## src/rtl/ram_arbiter.sv

```systemverilog
// Two-port round-robin arbiter/sequencer for a single-port synchronous RAM.
// Latency: write done 1 cycle after grant, read done+data 2 cycles after grant.
// Backpressure: requesters hold req until done; IDLE separates every transaction.
module ram_arbiter #(
    parameter int ADDR_W = 9,
    parameter int DATA_W = 32
) (
    input  logic              clk,
    input  logic              clr,
    input  logic              a_req,
    input  logic              a_we,
    input  logic [ADDR_W-1:0] a_addr,
    input  logic [DATA_W-1:0] a_wdata,
    output logic              a_done,
    output logic [DATA_W-1:0] a_rdata,
    output logic              a_stall,
    input  logic              b_req,
    input  logic              b_we,
    input  logic [ADDR_W-1:0] b_addr,
    input  logic [DATA_W-1:0] b_wdata,
    output logic              b_done,
    output logic [DATA_W-1:0] b_rdata,
    output logic              ram_read,
    output logic              ram_write,
    output logic [ADDR_W-1:0] ram_addr,
    output logic [DATA_W-1:0] ram_wdata,
    input  logic [DATA_W-1:0] ram_rdata
);

    typedef enum logic [1:0] {IDLE, ACCESS, CAPTURE} state_t;

    state_t            state;
    logic              owner;   // 0 = port A, 1 = port B
    logic              op_we;
    logic [ADDR_W-1:0] op_addr;
    logic [DATA_W-1:0] op_wdata;
    logic              rr_ptr;  // port preferred on the next tie
    logic [DATA_W-1:0] a_rdata_q;
    logic [DATA_W-1:0] b_rdata_q;

    logic grant_b;
    logic done_now;
    logic capture;

    assign grant_b = b_req & (~a_req | rr_ptr);

    always_ff @(posedge clk) begin
        if (clr) begin
            state     <= IDLE;
            owner     <= 1'b0;
            op_we     <= 1'b0;
            op_addr   <= '0;
            op_wdata  <= '0;
            rr_ptr    <= 1'b0;
            a_rdata_q <= '0;
            b_rdata_q <= '0;
        end else begin
            case (state)
                IDLE: begin
                    if (a_req | b_req) begin
                        owner    <= grant_b;
                        op_we    <= grant_b ? b_we    : a_we;
                        op_addr  <= grant_b ? b_addr  : a_addr;
                        op_wdata <= grant_b ? b_wdata : a_wdata;
                        state    <= ACCESS;
                    end
                end
                ACCESS: begin
                    if (op_we) begin
                        rr_ptr <= ~owner;
                        state  <= IDLE;
                    end else begin
                        state  <= CAPTURE;
                    end
                end
                CAPTURE: begin
                    if (owner) b_rdata_q <= ram_rdata;
                    else       a_rdata_q <= ram_rdata;
                    rr_ptr <= ~owner;
                    state  <= IDLE;
                end
                default: state <= IDLE;
            endcase
        end
    end

    // Everything that commits or signals completion is gated by clr so a
    // reset landing mid-transaction leaves no trace in RAM or at the ports.
    assign done_now  = ~clr & (((state == ACCESS) & op_we) | (state == CAPTURE));
    assign capture   = ~clr & (state == CAPTURE);
    assign a_done    = done_now & ~owner;
    assign b_done    = done_now & owner;
    assign a_stall   = a_req & ~a_done;
    assign a_rdata   = (capture & ~owner) ? ram_rdata : a_rdata_q;
    assign b_rdata   = (capture & owner)  ? ram_rdata : b_rdata_q;
    assign ram_read  = ~clr & (state == ACCESS) & ~op_we;
    assign ram_write = ~clr & (state == ACCESS) & op_we;
    assign ram_addr  = op_addr;
    assign ram_wdata = op_wdata;

endmodule

```

## config.mk

```make
export PLATFORM = ihp-sg13g2
export DESIGN_NAME = ram_arbiter
export DESIGN_NICKNAME = d
export VERILOG_FILES = /design/src/rtl/ram_arbiter.sv
export SDC_FILE = /design/constraint.sdc
export NUM_CORES = 1
export LEC_CHECK = 0
export BUFFER_PORTS_ARGS = -buffer_cell sg13g2_buf_2
export CORE_MARGIN = 25
export CORE_UTILIZATION = 57
export DETAILED_ROUTE_END_ITERATION = 7
export PLACE_DENSITY = 0.89
export SLEW_MARGIN = 0
export SYNTH_ARGS = -nofsm -noshare
export SYNTH_HDL_FRONTEND = slang
export SYNTH_SLANG_ARGS = --single-unit
```

## constraint.sdc

```tcl
create_clock -name clk -period 1.47 [get_ports clk]
set_input_delay 0.147 -clock clk [delete_from_list [all_inputs] [get_ports clk]]
set_output_delay 0.147 -clock clk [all_outputs]
set_load 0.02 [all_outputs]
```

Yosys cells after proc, flatten, opt, wreduce, memory -nomap -nowiden

Cells that the tools add are included.

Input bits: 120
Word-level logic and storage cells: 48
Output and inout bits: 110
Bits in registers: 110

Reduce and logical (&&, ||, !) cells: 6
Bitwise logic cells: 20
Mux-type cells: 10
Eq/ne operators: 4

Operators with widths:

| operator                                      | count |
|---|---|
| 2-to-1 mux 32 bit                             | 3 |
| bitwise AND 1 bit                             | 12 |
| 2-to-1 mux 9 bit                              | 1 |
| AND reduction 2 bit                           | 4 |
| NOT 1 bit                                     | 5 |
| 2-to-1 mux 2 bit                              | 2 |
| inequality test 2 bit, second input constant  | 2 |
| one-hot mux 2 bit (2 select lines)            | 1 |
| bitwise OR 1 bit                              | 3 |
| == test 2 x 1 -> 1 bit, second input constant | 1 |
| == test 2 bit, second input constant          | 1 |
| zero test 2 bit                               | 1 |
| 2-to-1 mux 1 bit                              | 2 |
| one-hot mux 1 bit (2 select lines)            | 1 |
| nonzero test 2 bit                            | 1 |

Longest topological paths before layout

Gate-level depths: netlist (run 1).

Depth in word-level cells: 7
Gate-level depth with buffers: 6
Mapped depth without buffers: 3

Worst setup path after synthesis (run 1)

Ideal clock, no wire load.

Path type: register to output
Start: reg state[0]
End: out b_rdata[10]
Path slack: 530 ps
Required time: 1323 ps
Stages on the path, launching flop included: 6
Buffers on the path: 2
Arrival: 793 ps
Cells stage by stage: dfrbpq_1 -> nand2b_2 -> buf_8 -> nor2_2 -> buf_8 -> o21ai_1

Word-level cells in the longest chain between the ends: 4

Ends and longest elaborated chain:

| what                   | line | RTL |
|---|---|---|
| from (decl)            | 32   | `state_t state;` |
| from (signal assigned) | 49   | `state <= IDLE;` |
| from (signal assigned) | 65   | `state <= ACCESS;` |
| from (signal assigned) | 71   | `state <= IDLE;` |
| == test 2 bit          | 90   | `assign capture = ~clr & (state == CAPTURE);` |
| bitwise AND 1 bit      | 90   |  |
| bitwise AND 1 bit      | 95   | `assign b_rdata = (capture & owner) ? ram_rdata : b_rdata_q;` |
| 2-to-1 mux 32 bit      | 95   |  |
| to (decl)              | 22   | `output logic [DATA_W-1:0] b_rdata,` |

No other way between the ends.

Final worst setup path (run 1)

Start: reg state[1]
End: out b_rdata[15]

Same word-level chain as after synthesis.

==> results of run 1 <==
-- power groups by stage --
stage	logic [mW]	clock network (mW)	registers [mW]
CTS	0.995	2.50	4.34
global placement	0.964	0	4.36
global route	1.12	2.60	4.35
detailed placement	0.981	0	4.37
floorplan	0.602	0	4.42
finish	1.02	2.47	4.34
-- placed cells by master, fill, tap and decap left out, drive strengths merged --
master    n
buf     385
o21ai   172
inv     111
tiehi   110
dfrbpq  110
a221oi   84
nand3    65
and2     42
nand2    32
nand2b    6
nor2      6
a21oi     3
nor3      3
nor2b     3
or2       2
nand3b    1
a21o      1
nand4     1
-- critical path, delay by kind of cell, from the launching register on --
family,cells,cell delay (ns)
AO/OA/AOI/OAI,1,0.08
buffers and inverters,4,0.43
flip-flops,1,0.21
AND/OR/NAND/NOR,2,0.23
-- flip-flops by register name, indices dropped and copies added, names as in the netlist --
register	count
ram_addr	9
owner	1
state	2
ram_wdata	32
op_we	1
rr_ptr	1
b_rdata_q	32
a_rdata_q	32
-- path summary, 6_finish.rpt --
| path | from | end | slack [ns] | cells after the start |
|---|---|---|---|---|
| worst max-delay path | state[1]$_SDFFE_PP0P_ | b_rdata[15] | 0.07 | 7 |
| worst min-delay path | a_wdata[14] | ram_wdata[14]$_SDFFE_PP0P_ | 0.04 | 3 |
| worst max register to register | state[0]$_SDFFE_PP0P_ | a_rdata_q[17]$_SDFFE_PP0P_ | 0.18 | 5 |
| worst min register to register | ram_wdata[5]$_SDFFE_PP0P_ | ram_wdata[5]$_SDFFE_PP0P_ | 0.30 | 2 |
-- logic make-up (layout without fill, tap and decap cells) --
kind of cell	count (synthesis)	count (layout)
AO/OA/AOI/OAI	260	260
buffers and inverters	187	496
AND/OR/NAND/NOR	161	161
flip-flops	110	110
other	1	110
-- metal layers --
layer,vias up,global-route usage,part of all wire
Metal4,0,0.00720,0.053
Metal1,3322,-,-
Metal3,250,0.167,0.44
Metal5,-,0,0
Metal2,2961,0.262,0.51
-- final cells by class --
| type | count | area, um^2 |
|---|---|---|
| Fill cell | 843 | 4720 |
| Multi-Input combinational cell | 421 | 4240 |
| Tie cell | 110 | 798 |
| Timing Repair Buffer | 368 | 3230 |
| Sequential cell | 110 | 5390 |
| Inverter | 109 | 597 |
| Clock buffer | 17 | 749 |
| Clock inverter | 2 | 10.9 |
-- repair_timing --
action	4_1_cts	5_1_grt
cloned	0	0
endpoints found under the setup margin	53	51
gates resized for setup	11	18
setup buffers	6	13
pin swaps	3	14
-- per-stage QoR --
step	utilization	setup WS (ns)	power [mW]
after floorplan	-	0.530	5.03
after global placement	0.711	0.239	5.33
after detailed placement	0.711	0.189	5.35
after CTS	0.753	0.00380	7.83
after global routing	0.761	-0.0124	8.07
final	0.761	0.0711	7.82
==> results.yml, run 1 <==
synth:
  postSynthAreaPerCell_um2: 15.9
  synth_largest_type_area_fraction: 0.471
  netlist_instances: 719
  netlist_area_um2: 11500
  seq_area_frac_synth: 0.471
  yosysTopAreaCell: "dfrbpq_1"
  yosys.area_share.simple: 0.123
  synth_comb_area_leader: "compound AO/OA/AOI/OAI gates"
  synth_xor_area_frac: 0
  synth_compound_area_frac: 0.246
  yosysWarnings: 1
  synth.area.top_cells: "dfrbpq_1 47%, o21ai_1 14%, a221oi_1 11%"
  synth_ff_type: "dfrbpq_1"
  synthTopCellsByCount: "172 x o21ai_1, 110 x dfrbpq_1, 107 x inv_1, 84 x a221oi_1, 65 x nand3_1"
  ys_ff_latch: 110
  yosysUniqueCellTypes: 26
  yosysMostFrequentCell: "o21ai_1"
  muxShareOfSynthArea: 0
cts:
  clk_latency_ns: 0.29
  clockBufferDepth: 2
  cts_tree: "built"
  numCtsBuffers: 17
  clkSinkCount: 110
  cts_max_level: 4
  path_clk_slew_ns: 0.03
  postCtsHoldBufs: 0
  root_buffer: "buf_8"
floorplanning:
  die_x_um: 192
  taps: 0
  core.rowCount: 37
  dieArea_um2: 36800
  core-area_um2: 19700
  pin_count: 230
  initial_core_util: 0.580
  die_h_um: 192
finish:
  diodes: 0
  stdcell_area_um2: 15000
  final_nets: 1257
  layout.cells.non_filler: 1137
  drive_above_1_share: 0.259
  syn2layout_area_growth_pct: 31.2
detailed_routing:
  metal3WireLength_um: 13100
  via_per_inst: 5.75
  ant_nets: 0
  drt-total-wl_um: 30100
  dr_wl_metal4_um: 1580
  wl_per_cell_um: 26.4
  vias: 6533
  drc: 0
  drt_first_pass_iters: 5
  drt_iter0_drc: 574
  wl_metal2_um: 15300
outcome:
  status: "finished, violations left"
  failed_checks: "max-fanout violations"
timing:
  hold_violations: 0
  rsz0062_at_grt: "yes"
  max_freq_mhz: 715
  finalSetupViolCount: 0
  setup_tns_ns: 0
  holdWs_ns: 0.0402
  drv_fanout: 1
  fin_skew_ns: 0.00427
  relSlewSlack: 0.829
  worst_pin_slew_ns: 0.428
  drv_slew: 0
  timing.final.crit_share: 0.952
  finalCriticalPeriod_ns: 1.40
worst_setup_path:
  path_class: "reg -> out"
  start_kind: "register"
  crit_chain: "nor2b_2, buf_8, buf_2, buf_8, nand3_1, o21ai_1, buf_2"
  cp_max_fo: 8
  worstPathRequired_ns: 1.32
  slowest_delay_ns: 0.21
  crit_slowest_cell: "dfrbpq_2"
  end_kind: "output port"
  critical_path_arrival_ns: 1.25
power:
  power_frac_seq: 0.554
  max-vdd-ir-drop_uv: 5600
  swShare: 0.194
  p_leak_nw: 407
  p_comb_frac: 0.130
  internal_power_mw: 6.31
  p_clk_frac: 0.316
  power.switching_mw: 1.52
  power.density_nw_per_um2: 521
placement:
  placed_cells: 1099
  hpwl_um: 24600
  portBuffers: 229
  dpl-instance-area_um2: 14000
  gp_congestion: 0.590
global_route:
  overflow: 0
  grt_max_degree: 17
  grt_pass1_wl_um: 44400
  grt_use_total: 0.106
  grt_pass1_vias: 6541
  antenna_found_initial: 0
run:
  maxCapViolations: 0
worst_hold_path:
  min_path_type: "in -> reg"
No activity file was read; power rests on OpenSTA's default activity.
==> run 2: changes to the inputs <==
REMOVE_ABC_BUFFERS = 1   (was default)
==> results.yml, run 2 (synthesis results as in run 1) <==
outcome:
  status: "finished, violations left"
  failed_checks: "max-fanout violations"
worst_setup_path:
  start_kind: "register"
  reg2reg_depth: 6
  critPathMostFrequentCell: "buf_2"
  worstPathRequired_ns: 1.32
  crit_slowest_cell: "dfrbpq_1"
  path_class: "reg -> out"
  timing.rr.end: "b_rdata_q[3]$_SDFFE_PP0P_"
  r2r_start: "state[1]$_SDFFE_PP0P_"
  crit_chain: "nand2b_2, buf_4, buf_2, o21ai_1, nand2_1, buf_2"
  slowest_delay_ns: 0.22
  r2r_slack_ns: 0.13
  path_buf_inv: 3
  end_kind: "output port"
  cp_max_fo: 8
  crit_family: "buffers and inverters"
  critical_path_arrival_ns: 1.27
timing:
  worst_pin_slew_ns: 0.400
  fin_skew_ns: 0.00519
  hold_violations: 0
  max_freq_mhz: 705
  timing.final.crit_share: 0.964
  drv_fanout: 1
  relSlewSlack: 0.841
  setup_tns_ns: 0
  finalSetupViolCount: 0
  holdWs_ns: 0.0380
  setup_ws_ns: 0.0524
  drv_slew: 0
  finalCriticalPeriod_ns: 1.42
detailed_routing:
  vias: 6477
  drt_first_pass_iters: 5
  via_per_inst: 5.76
  drc: 0
  ant_nets: 0
  wl_per_cell_um: 26.5
  drt-total-wl_um: 29800
  drt_iter0_drc: 584
floorplanning:
  core.rowCount: 37
  pin_count: 230
  die_x_um: 192
  dieArea_um2: 36800
  taps: 0
  die_h_um: 192
  initial_core_util: 0.580
  core-area_um2: 19700
finish:
  final_nets: 1245
  diodes: 0
  syn2layout_area_growth_pct: 30.6
  multi_input_area_um2: 4240
  final_cell_mix: "243 x buf_2, 172 x o21ai_1, 110 x tiehi"
  drive_above_1_share: 0.252
  regArea_um2: 5390
  final_common_cell: "buf_2"
  num-fill-cells: 860
global_route:
  grt_pass1_vias: 6589
  grt_max_degree: 17
  grt_pass1_wl_um: 44800
  grt_use_total: 0.107
  antenna_found_initial: 0
  overflow: 0
power:
  power.density_nw_per_um2: 522
  max-vdd-ir-drop_uv: 11000
  p_leak_nw: 410
cts:
  clockBufferDepth: 2
  cts_max_level: 4
  path_clk_slew_ns: 0.03
  cts_tree: "built"
  clkSinkCount: 110
  numCtsBuffers: 17
  root_buffer: "buf_8"
  clk_latency_ns: 0.30
worst_hold_path:
  min_to: "b_rdata_q[14]$_SDFFE_PP0P_"
  min_path_type: "in -> reg"
  min_path_cells: 3
  holdCritStartpoint: "ram_rdata[14]"
placement:
  gp_congestion: 0.600
  portBuffers: 229
  hpwl_um: 24300
  dp_worst_setup_slack_ns: 0.147
run:
  maxCapViolations: 0
==> run 2: changes by cell type in the layout (fill, tap and decap cells not counted), sizes merged <==
cell  delta
buf     -12
==> run 2: worst max-delay path by stage <==
stage	startpoint	end	slack [ns]	cells after the start
after detailed placement	owner$_SDFFE_PP0P_	b_rdata[15]	0.15	5
after global placement	owner$_SDFFE_PP0P_	b_rdata[13]	0.19	5
after CTS	state[1]$_SDFFE_PP0P_	a_rdata[7]	-0.01	6
after global routing	state[1]$_SDFFE_PP0P_	b_rdata[25]	-0.02	6
after floorplan	state[0]$_SDFFE_PP0P_	a_rdata_q[0]$_SDFFE_PP0P_	-0.37	3
final	state[0]$_SDFFE_PP0P_	a_rdata[24]	0.05	6
==> run 2: metal layers <==
layer | vias up | routed length [um] | GRT usage | part of all wire
Metal1 | 3312 | - | - | -
Metal2 | 2917 | 14400 | 0.257 | 0.48
Metal4 | 4 | 1220 | 0.00268 | 0.041
Metal3 | 244 | 14100 | 0.178 | 0.48
Metal5 | - | 20 | 0 | 0.00067
==> run 2: layout make-up <==
class,instances,share of cell area
multi-input combinational,421,0.284
sequential,110,0.361
tie,110,0.0534
clock inverter,2,0.000728
timing repair buffer,356,0.212
inverter,109,0.0399
clock buffer,17,0.0501
==> run 2: through the flow <==
| stage | utilization | power (mW) | area [um^2] | instances |
|---|---|---|---|---|
| after floorplan | - | 4.84 | 11000 | 750 |
| after global placement | 0.706 | 5.32 | 13900 | 1090 |
| after detailed placement | 0.706 | 5.35 | 13900 | 1090 |
| after CTS | 0.751 | 7.82 | 14800 | 1118 |
| after global routing | 0.758 | 8.07 | 15000 | 1125 |
| final | 0.758 | 7.81 | 15000 | 1125 |
==> run 2: repair_timing <==
action	in CTS	in global routing
setup buffers	9	7
resized for setup	12	17
setup endpoints to repair	60	64
hold buffers	0	0
pin swaps	4	17
==> run 2: worst reg2reg max path, delay by kind of cell, from the launching register on <==
family,cells,stage delay [ns]
AOI/OAI and AO/OA,2,0.35
buffers and inverters,3,0.47
DFF,1,0.21
and+or+nand+nor,1,0.20
==> run 2: power breakdown <==
part,internal [mW],total [mW],switching [mW]
clock network,1.63,2.45,0.821
registers,4.27,4.33,0.0621
logic,0.397,1.03,0.629
